**src/rtl/spi_cmd_sequencer.sv**
```systemverilog
// spi_cmd_sequencer: decodes SPI command words into register write/read bursts and stages the response word.
module spi_cmd_sequencer #(
    parameter logic [7:0] MAGIC = 8'hA5,
    parameter int MAX_BURST = 16
) (
    input  logic        clk,
    input  logic        resetn,
    input  logic        word_received,
    input  logic [63:0] word_data_received,
    input  logic        cs_active,
    output logic [63:0] word_send_data,
    output logic [7:0]  reg_addr,
    output logic [63:0] reg_wdata,
    output logic        reg_wr_en,
    output logic        reg_rd_en,
    input  logic [63:0] reg_rdata,
    output logic        busy,
    output logic        err_opcode,
    output logic        err_abort
);
    typedef enum logic [2:0] {IDLE, WR_DATA, RD_FETCH, RD_LOAD, RD_XFER, ST_LOAD} state_t;
    localparam logic [7:0] MAXB = 8'(MAX_BURST);
    state_t state;
    logic word_received_s, word_received_q, wpulse;
    logic [7:0] last_op, hdr_op, hdr_addr, hdr_n;
    logic [4:0] cnt, n_clamp;
    assign wpulse = word_received_s & ~word_received_q;
    assign hdr_op = word_data_received[7:0];
    assign hdr_addr = word_data_received[15:8];
    assign hdr_n = word_data_received[23:16];
    assign n_clamp = hdr_n > MAXB ? MAXB[4:0] : hdr_n[4:0];
    function automatic logic [63:0] status(input logic eo, input logic ea, input logic [7:0] op);
        return {40'd0, op, 6'd0, ea, eo, MAGIC};
    endfunction
    always_ff @(posedge clk) begin
        if (!resetn) begin
            state <= IDLE;
            word_received_s <= 1'b0;
            word_received_q <= 1'b0;
            word_send_data <= status(1'b0, 1'b0, 8'd0);
            reg_addr <= 8'd0;
            reg_wdata <= 64'd0;
            reg_wr_en <= 1'b0;
            reg_rd_en <= 1'b0;
            busy <= 1'b0;
            err_opcode <= 1'b0;
            err_abort <= 1'b0;
            last_op <= 8'd0;
            cnt <= 5'd0;
        end else begin
            word_received_s <= word_received;
            word_received_q <= word_received_s;
            reg_wr_en <= 1'b0;
            reg_rd_en <= 1'b0;
            // the address advances the cycle after a write so it stays valid alongside the strobe
            if (reg_wr_en) reg_addr <= reg_addr + 8'd1;
            if (state != IDLE && !cs_active) begin
                state <= IDLE;
                busy <= 1'b0;
                err_abort <= 1'b1;
                word_send_data <= status(err_opcode, 1'b1, last_op);
            end else begin
                case (state)
                    IDLE: if (wpulse) begin
                        last_op <= hdr_op;
                        busy <= 1'b1;
                        if (hdr_op == 8'h01 && n_clamp != 5'd0) begin
                            state <= WR_DATA;
                            reg_addr <= hdr_addr;
                            cnt <= n_clamp;
                        end else if (hdr_op == 8'h02 && n_clamp != 5'd0) begin
                            state <= RD_FETCH;
                            reg_addr <= hdr_addr;
                            cnt <= n_clamp;
                            reg_rd_en <= 1'b1;
                        end else begin
                            state <= ST_LOAD;
                            if (hdr_op == 8'h04) begin
                                err_opcode <= 1'b0;
                                err_abort <= 1'b0;
                            end
                            if (hdr_op > 8'h04) err_opcode <= 1'b1;
                        end
                    end
                    WR_DATA: if (wpulse) begin
                        reg_wr_en <= 1'b1;
                        reg_wdata <= word_data_received;
                        cnt <= cnt - 5'd1;
                        if (cnt == 5'd1) begin
                            state <= IDLE;
                            busy <= 1'b0;
                        end
                    end
                    RD_FETCH: state <= RD_LOAD;
                    RD_LOAD: begin
                        word_send_data <= reg_rdata;
                        reg_addr <= reg_addr + 8'd1;
                        state <= RD_XFER;
                    end
                    RD_XFER: if (wpulse) begin
                        cnt <= cnt - 5'd1;
                        if (cnt == 5'd1) begin
                            state <= IDLE;
                            busy <= 1'b0;
                            word_send_data <= status(err_opcode, err_abort, last_op);
                        end else begin
                            state <= RD_FETCH;
                            reg_rd_en <= 1'b1;
                        end
                    end
                    default: begin
                        word_send_data <= status(err_opcode, err_abort, last_op);
                        state <= IDLE;
                        busy <= 1'b0;
                    end
                endcase
            end
        end
    end
endmodule
```
**config.mk**
```make
export PLATFORM = ihp-sg13g2
export DESIGN_NAME = spi_cmd_sequencer
export DESIGN_NICKNAME = d
export VERILOG_FILES = /design/src/rtl/spi_cmd_sequencer.sv
export SDC_FILE = /design/constraint.sdc
export NUM_CORES = 1
export LEC_CHECK = 0
export BUFFER_PORTS_ARGS = -buffer_cell sg13g2_buf_1
export CORE_UTILIZATION = 40
export CTS_CLUSTER_SIZE = 5
export DETAILED_ROUTE_END_ITERATION = 16
export HOLD_SLACK_MARGIN = 0.05
export PLACE_DENSITY = 0.66
export SLEW_MARGIN = 20
export SYNTH_ARGS = -nofsm -noshare
export SYNTH_HDL_FRONTEND = slang
export SYNTH_SLANG_ARGS = --single-unit
```
**constraint.sdc**
```tcl
create_clock -name clk -period 3.47 [get_ports clk]
set_input_delay 0.347 -clock clk [delete_from_list [all_inputs] [get_ports clk]]
set_output_delay 0.347 -clock clk [all_outputs]
set_load 0.01 [all_outputs]
```
==> flow_summary.ini, run 1 <==
[setup_path]
cp_common_cell = buf_1
critical-path-slowest-cell = o21ai_1
crit_path_start_kind = register
worst-endpoint-required_ns = 3.70
end_kind = register
criticalPathCategory = register to register
max_stage_delay_ns = 0.43
timing.rr.start = word_received_q
cells_along_the_critical_path = nand2b_1 -> nor4_2 -> o21ai_1 -> buf_1 -> buf_1 -> buf_1 -> nor2b_1 -> o21ai_1
rrSetupSlack_ns = 1.64
worst-endpoint-arrival_ns = 2.06
critPathMaxFanout = 7
worstReg2RegEnd = word_send_data[2]
r2r_cells = 8

[die]
core.rowCount = 48
die_area_mm2 = 0.0480
initial_core_util = 0.407
area_of_the_core_mm2 = 0.0334
tap-cell-count = 0
dieWidth_um = 219
boundaryPins = 273
die-height_um = 219

[drt]
number_of_remaining_drc_errors = 0
detailedRoute.firstPassIterationCount = 7
drt.antenna.violating_nets = 0
metal4_wirelength_um = 447
drt-vias-per-instance = 5.30
wl_metal2_mm = 16.2
vias = 6719
dr_wl_metal3_mm = 15.3
wl_mm = 32.0
wl_per_instance_um = 25.2
detailedRoute.firstIterationViolations = 270

[finish]
antenna_cells = 0
layout-drive-gt1-share = 0.0489
syn2layout_area_growth_pct = 33.6
mostFrequentLayoutCell = buf_1
layout.cells.most_common_list = buf_1 (344), dfrbpq_1 (159), tiehi (159)
layout.nets = 1401
nFillCells = 1891
finish.instance_area_mm2 = 0.0181

[timing]
setup_repair_after_global_routing_missed_its_margin = false
layout_worst_path_cycle_share = 0.528
final_hold_viol_count = 0
fanout_violations = 1
max_slew.worst_pin.slew_ns = 0.515
max_slew_margin = 0.794
setup_violations = 0
fmaxAchievable_mhz = 546
timing.final.crit_period_ns = 1.83
report.final.slew_viol_count = 0
fin_worst_skew_ns = 0.0104
fin_setup_tns_ns = 0

[placement]
dp_hpwl_mm = 25.7
gp_routability_congestion = 0.570
numPortBuffers = 272
postPlaceCellArea_mm2 = 0.0166

[cts]
deepest_level_of_the_cts_h_tree = 5
cts-buffers-inserted = 49
clock_path_buffers = 3
clk_latency_ns = 0.38
tritoncts = done
cts.repair.resized = 0
cts.sinks = 159
clk_tree_root_cell = buf_8
post-cts-setup-buffer-count = 0
cts.clk_slew.worst_paths_ns = 0.03
ctsHoldBuffers = 0

[grt]
grt_pass1_vias = 7070
groute.layer.metal2.usage = 0.208
grt_pass1_wl_mm = 48.8
grt_antenna_before_repair = 0
groute.usage.overall = 0.0886
grtUsagemetal4 = 0.00128
global_route.peak_usage_layer = Metal2
grt_max_degree = 17
grt-ovfl-total = 0
grt_use_metal3 = 0.151

[yosys]
synthesized_area_per_cell_um2 = 17.3
post-synth-top-area-cell = dfrbpq_1
synth.cell_area_mm2 = 0.0136
ys_types = 34
number_of_warning_messages_in_the_yosys_log = 1
ys_seq_area_frac = 0.574
cells_after_synthesis = 784
synth_top_area_share = 0.574
netlist_top_cells_area = dfrbpq_1 (57%), a21oi_1 (5.8%), nand2_1 (5.0%)
yosys_register_bits = 159

[worst_hold_path]
worst_hold_path.endpoint = word_received_s
worstHoldPathCells = 2
min-delay-path-class = input pin to register
min_from = word_received

[power]
sequentialPowerShare = 0.536
power_density_mw_per_mm2 = 261
combinationalPowerShare = 0.046
total_power_mw = 4.73
p_leak_nw = 1040
net-switching-power_uw = 765
power.share.clock = 0.418
power.share.switching = 0.162
peakVddDrop_mv = 3.44
cell_internal_power_dissipation_mw = 3.96

[job]
max-cap-violations = 0

[status]
failed_checks = max-fanout violations
run_status = finished, violations left
-- per-stage QoR --
stage | util | cells | hold slack [ns] | setup WS, ns
3_5_place_dp | 0.498 | 1218 | 0.282 | 1.49
6_report | 0.543 | 1268 | 0.135 | 1.64
2_1_floorplan | - | 942 | 0.263 | 2.12
5_1_grt | 0.543 | 1268 | 0.0897 | 1.43
4_1_cts | 0.543 | 1268 | 0.114 | 1.60
3_3_place_gp | 0.498 | 1218 | 0.281 | 1.53
-- worst max path at each step --
stage                                startpoint  slack [ns]           endpoint  depth (start not counted)
after floorplan           word_data_received[4]        2.12        reg_addr[1]                          6
after global placement                cs_active        1.53      reg_wdata[56]                         10
after detailed placement              cs_active        1.49      reg_wdata[56]                         10
after CTS                       word_received_q        1.60  word_send_data[2]                          8
after global routing            word_received_q        1.43  word_send_data[2]                          8
final                           word_received_q        1.64  word_send_data[2]                          8
-- synthesized netlist by cell type --
cell type	number
dfrbpq_1	159
buf_2	29
nor2_1	74
nor3_1	27
nand3_1	15
a21oi_2	6
nand2_2	2
inv_1	14
buf_8	1
nor2b_1	17
or3_1	3
a21o_1	3
xnor2_1	12
or2_1	2
nor4_1	6
nor3_2	2
mux2_1	10
nor4_2	2
nand4_1	7
or4_1	4
and2_1	7
xor2_1	6
buf_4	5
a221oi_1	3
a22oi_1	57
nand2b_1	70
and4_1	3
nand2_1	94
a21oi_1	87
o21ai_1	20
tiehi	1
and3_1	2
nor2_2	1
buf_1	33
-- layout make-up --
type	instances	area [um2]	share of cell area
multi-input cells	542	5090	0.281
inverters	14	76.2	0.00421
flip-flops and latches	159	7790	0.430
repair buffers	344	2500	0.138
clock buffers	49	1500	0.0830
tie cells	159	1150	0.0637
clock inverters	1	5.44	0.000300
-- kinds of logic after synthesis --
logic type,Yosys count,synth area share
AOI/OAI and AO/OA,176,0.130
xor gates and xnor gates,18,0.0193
buffers and inverters,82,0.0498
DFF,159,0.574
muxes,10,0.0134
other,1,0.000535
and+or+nand+nor,338,0.213
-- critical path: cells and delay by family (launching register included) --
kind	cells	cell delay, ns
flip-flops	1	0.18
AO/OA/AOI/OAI	2	0.49
buffers and inverters	3	0.62
AND/OR/NAND/NOR	3	0.40
-- power by group through the flow --
stage | combinational [mW] | clock, mW | sequential, mW
2_1_floorplan | 0.132 | 0 | 2.55
3_3_place_gp | 0.214 | 0 | 2.55
3_5_place_dp | 0.215 | 0 | 2.55
4_1_cts | 0.216 | 2.01 | 2.53
5_1_grt | 0.249 | 2.10 | 2.53
6_report | 0.218 | 1.98 | 2.53
-- flip-flops by register name (all words and copies together), names as in the netlist --
signal,cells
state,3
reg_wdata,64
word_received_q,1
cnt,5
word_send_data,64
last_op,8
busy,1
reg_addr,8
reg_rd_en,1
word_received_s,1
err_opcode,1
reg_wr_en,1
err_abort,1
-- per-layer routing --
layer	up-vias	share of wire
Metal2	3028	0.51
Metal1	3605	-
Metal5	-	0
Metal3	86	0.48
Metal4	0	0.014
Power figures use the tool's default switching activity.
==> run 2: changes to the inputs <==
Settings changed: ABC_AREA set to 1.
Clock period 3.47 ns to 1.7 ns, I/O delays scaled along.
==> flow_summary.ini, run 2 <==
[status]
run_status = finished, violations left
failed_checks = max-fanout violations

[drt]
drt.antenna.violating_nets = 0
number_of_remaining_drc_errors = 0
vias = 7178
drt-vias-per-instance = 5.09
wl_per_instance_um = 24.1
wl_mm = 34.0
detailedRoute.firstPassIterationCount = 4
detailedRoute.firstIterationViolations = 360

[finish]
nFillCells = 1649
largest_registers = reg_wdata x64, word_send_data x64
layout.cells.most_common_list = buf_1 (360), dfrbpq_1 (159), tiehi (159)
antenna_cells = 0
syn2layout_area_growth_pct = 50.1
layout.nets = 1543
mostFrequentLayoutCell = buf_1
layout-drive-gt1-share = 0.0610
stdcell_count = 1410

[worst_hold_path]
min_from = reg_rdata[22]
min-delay-path-class = input pin to register

[cts]
clk_tree_root_cell = buf_8
deepest_level_of_the_cts_h_tree = 5
tritoncts = done
cts.repair.resized = 0
cts.sinks = 159
clk_latency_ns = 0.37
clock_path_buffers = 3
cts-buffers-inserted = 49
cts.clk_slew.worst_paths_ns = 0.03

[timing]
setup_violations = 0
fmaxAchievable_mhz = 660
fin_worst_skew_ns = 0.00577
hold_ws_ns = 0.0676
layout_worst_path_cycle_share = 0.891
final_hold_viol_count = 0
max_slew_margin = 0.880
timing.final.crit_period_ns = 1.51
max_slew.worst_pin.slew_ns = 0.302
fin_setup_tns_ns = 0
fanout_violations = 1
setup_repair_after_global_routing_missed_its_margin = false
report.final.slew_viol_count = 0

[grt]
grt_pass1_wl_mm = 51.5
grt_pass1_vias = 7459
groute.usage.overall = 0.0948
grt_antenna_before_repair = 0
grt_max_degree = 17
grt-ovfl-total = 0

[power]
power_density_mw_per_mm2 = 516
p_leak_nw = 909
peakVddDrop_mv = 10.2

[yosys]
netlist_top_cells_area = dfrbpq_1 (59%), a21oi_1 (7.9%), o21ai_1 (6.7%)
synthesized_area_per_cell_um2 = 17.3
synth_ff_type = dfrbpq_1
number_of_warning_messages_in_the_yosys_log = 1
post-synth-top-area-cell = dfrbpq_1
ys_types = 34
synth.top_cells.by_count = dfrbpq_1 (159), a21oi_1 (116), o21ai_1 (98), inv_1 (95), nor2_1 (89)
cells_after_synthesis = 766
synth_most_common_cell = dfrbpq_1
ys_seq_area_frac = 0.588
synth.cell_area_mm2 = 0.0133
synth_top_area_share = 0.588
yosys_register_bits = 159

[die]
tap-cell-count = 0
dieWidth_um = 217
core.rowCount = 47
die_area_mm2 = 0.0471
area_of_the_core_mm2 = 0.0322
die-height_um = 217
boundaryPins = 273
initial_core_util = 0.411

[setup_path]
critPathMaxFanout = 7
cells_along_the_critical_path = inv_2 -> nand2_2 -> nor2_2 -> buf_1 -> buf_1 -> buf_1 -> buf_1 -> a22oi_1 -> nor2_1
end_kind = register
crit_path_start_kind = register
max_stage_delay_ns = 0.23
endpoint = word_send_data[48]
r2r_cells = 9
critical-path-slowest-cell = dfrbpq_1
timing.critical_path.depth = 9
worst-endpoint-arrival_ns = 1.75
cp_common_cell = buf_1
setup.worst_path.start = state[2]
timing.critical_path.max_delay_family = buffers and inverters
criticalPathCategory = register to register
timing.critical_path.buf_inv = 5
timing.rr.start = state[2]
rrSetupSlack_ns = 0.19
worstReg2RegEnd = word_send_data[48]
worst-endpoint-required_ns = 1.94

[placement]
dp_hpwl_mm = 24.7
numPortBuffers = 272
gp_routability_congestion = 0.589
place_inst = 1237

[job]
max-cap-violations = 0
-- run 2: changes by cell type after synthesis, moves of 23 or more --
cell	change
a21oi_1	+29
inv_1	+81
nand2b_1	-64
buf_2	-25
nand2_1	-70
o21ai_1	+78
nor3_1	-23
-- run 2: cell type report --
class	count	area, um2	area share
Tie cell	159	1150	0.0580
Sequential cell	159	7790	0.391
Clock buffer	49	1500	0.0756
Clock inverter	1	5.44	0.000274
Multi-Input combinational cell	452	4180	0.210
Timing Repair Buffer	486	4660	0.234
Inverter	104	604	0.0304
-- run 2: kinds of logic (layout without fill, tap and decap cells) --
| kind of cell | after synthesis | count (layout) | share of synthesized area |
|---|---|---|---|
| muxes | 2 | 2 | 0.00274 |
| and+or+nand+nor | 159 | 159 | 0.0979 |
| AOI/OAI and AO/OA | 283 | 283 | 0.206 |
| buffers and inverters | 154 | 640 | 0.0965 |
| xor gates and xnor gates | 8 | 8 | 0.00876 |
| other | 1 | 159 | 0.000548 |
| DFF | 159 | 159 | 0.588 |
-- run 2: report_power, final --
group | switching [mW] | internal [mW]
Combinational | 0.500 | 0.401
Sequential | 0.0589 | 5.28
Clock | 1.24 | 2.79
-- run 2: repair_timing --
action                     4_1_cts  5_1_grt
setup buffers                    0        0
hold endpoints to repair       134        0
hold buffers                   123        0
setup endpoints to repair        0        0
-- run 2: worst min path at each step --
stage / slack [ns] / depth (start not counted) / to
finish: 0.07 / 3 / word_send_data[22]
global route: 0.06 / 4 / word_send_data[16]
CTS: 0.05 / 3 / last_op[2]
detailed placement: 0.26 / 2 / word_received_q
global placement: 0.26 / 2 / word_received_q
floorplan: 0.25 / 2 / word_received_q
-- run 2: metrics by stage --
stage | utilization | setup WS, ns | power [mW] | cell area [um2]
after floorplan | - | 0.511 | 5.82 | 14400
after global placement | 0.508 | 0.260 | 6.08 | 16400
after detailed placement | 0.508 | 0.205 | 6.09 | 16400
after CTS | 0.617 | 0.190 | 10.3 | 19900
after global routing | 0.617 | 0.0102 | 10.6 | 19900
final | 0.617 | 0.185 | 10.3 | 19900
-- run 2: per-layer routing --
| metal | share of wire | track usage | wire length [um] | vias to the layer above |
|---|---|---|---|---|
| Metal1 | - | - | - | 3837 |
| Metal3 | 0.47 | 0.158 | 15900 | 163 |
| Metal4 | 0.028 | 0.00261 | 939 | 0 |
| Metal2 | 0.51 | 0.226 | 17200 | 3178 |
| Metal5 | 0 | 0 | 0 | - |
-- run 2: worst min-delay path, stage by stage --
cell     delay, ns
buf_1         0.06
a21oi_1       0.10
a21oi_1       0.08
==> run 3: changes to the inputs <==
Settings changed: REMOVE_ABC_BUFFERS set to 1.
==> flow_summary.ini, run 3 (synthesis gave the netlist of run 2 again) <==
[worst_hold_path]
min-delay-path-class = input pin to register

[die]
area_of_the_core_mm2 = 0.0322
initial_core_util = 0.411
boundaryPins = 273
dieWidth_um = 217
die_area_mm2 = 0.0471
core.rowCount = 47
die-height_um = 217
tap-cell-count = 0

[finish]
postLayoutCoreUtil = 0.617
layout.nets = 1540
syn2layout_area_growth_pct = 50.1
layout-drive-gt1-share = 0.0611
mostFrequentLayoutCell = buf_1
antenna_cells = 0
layout.cells.most_common_list = buf_1 (355), dfrbpq_1 (159), tiehi (159)
stdcell_count = 1407
largest_registers = reg_wdata x64, word_send_data x64

[drt]
dr_wl_metal3_mm = 16.8
detailedRoute.firstPassIterationCount = 5
metal4_wirelength_um = 851
number_of_remaining_drc_errors = 0
vias = 7328
detailedRoute.firstIterationViolations = 319
wl_mm = 34.9
drt-vias-per-instance = 5.21
drt.antenna.violating_nets = 0
wl_per_instance_um = 24.8
wl_metal2_mm = 17.2

[cts]
post-cts-setup-buffer-count = 0
deepest_level_of_the_cts_h_tree = 5
cts.clk_slew.worst_paths_ns = 0.03
clk_tree_root_cell = buf_8
cts-buffers-inserted = 49
clock_path_buffers = 3
cts.sinks = 159
tritoncts = done
clk_latency_ns = 0.37

[setup_path]
critical-path-slowest-cell = dlygate4sd3_1
end_kind = register
max_stage_delay_ns = 0.37
cells_along_the_critical_path = dlygate4sd3_1 -> buf_1 -> or2_1 -> nor3_2 -> nand3_1 -> nor3_2 -> nor2_2 -> nand2_1 -> a21oi_1
critPathMaxFanout = 8
criticalPathCategory = input pin to register
worst-endpoint-required_ns = 1.94
cp_common_cell = nor3_2
worst-endpoint-arrival_ns = 1.80
crit_path_start_kind = input pin

[status]
run_status = finished, violations left
failed_checks = max-fanout violations

[placement]
gp_routability_congestion = 0.610
place_inst = 1232
place_ws_ns = 0.194
numPortBuffers = 272
dp_hpwl_mm = 25.4

[timing]
fin_worst_skew_ns = 0.0103
layout_setup_ws_ns = 0.143
max_slew_margin = 0.868
max_slew.worst_pin.slew_ns = 0.331
final_hold_viol_count = 0
setup_violations = 0
setup_repair_after_global_routing_missed_its_margin = false
fmaxAchievable_mhz = 642
hold_ws_ns = 0.0827
layout_worst_path_cycle_share = 0.916
timing.final.crit_period_ns = 1.56
fanout_violations = 1
report.final.slew_viol_count = 0

[power]
power_density_mw_per_mm2 = 517
p_leak_nw = 919
total_power_mw = 10.3
peakVddDrop_mv = 7.22

[grt]
groute.usage.overall = 0.0977
grt_antenna_before_repair = 0
grt_pass1_wl_mm = 53.1
grt-ovfl-total = 0
grt_max_degree = 17
grt_pass1_vias = 7597

[job]
max-cap-violations = 0
[run 3: cell types whose count changed in the layout (fill, tap and decap cells not counted), sizes merged]
cell,before,now
buf,412,407
dlygate4sd3,123,125
[run 3: metrics by stage]
stage          TNS, ns  instance area (um2)
3_5_place_dp         0                16300
5_1_grt              0                19900
2_1_floorplan  -174.91                13700
4_1_cts              0                19900
3_3_place_gp         0                16300
6_report             0                19900
[run 3: cell type report]
type | count | area (um2)
Clock buffer | 49 | 1500
Clock inverter | 1 | 5.44
Fill cell | 1600 | 12300
Inverter | 104 | 604
Multi-Input combinational cell | 452 | 4180
Sequential cell | 159 | 7790
Tie cell | 159 | 1150
Timing Repair Buffer | 483 | 4660
[run 3: what timing repair did]
item                                   CTS  global route
setup endpoints to repair                0             0
resized for setup                        0             0
endpoints found under the hold margin  140             0
hold buffers                           125             0
[run 3: critical path, delay by kind of cell]
kind	cells	cell delay, ns
compound gates	1	0.07
buf+inv	2	0.47
simple gates	6	1.11
[run 3: final timing paths]
check | startpoint | to | slack, ns | cells past startpoint
max | word_data_received[3] | reg_addr[1] | 0.14 | 9
min | reg_rdata[16] | word_send_data[16] | 0.08 | 4
max reg2reg | cnt[0] | word_send_data[32] | 0.19 | 10
min reg2reg | word_received_s | word_received_q | 0.26 | 2
[run 3: power breakdown]
| group | internal (mW) | total (mW) | switching [mW] |
|---|---|---|---|
| combinational | 0.400 | 0.905 | 0.505 |
| sequential | 5.28 | 5.34 | 0.0623 |
| clock | 2.79 | 4.03 | 1.24 |
[run 3: layer usage]
layer,share of wire,vias up,GRT usage
Metal5,0.0026,-,0
Metal2,0.49,3326,0.231
Metal3,0.48,159,0.165
Metal1,-,3834,-
Metal4,0.024,9,0.00158
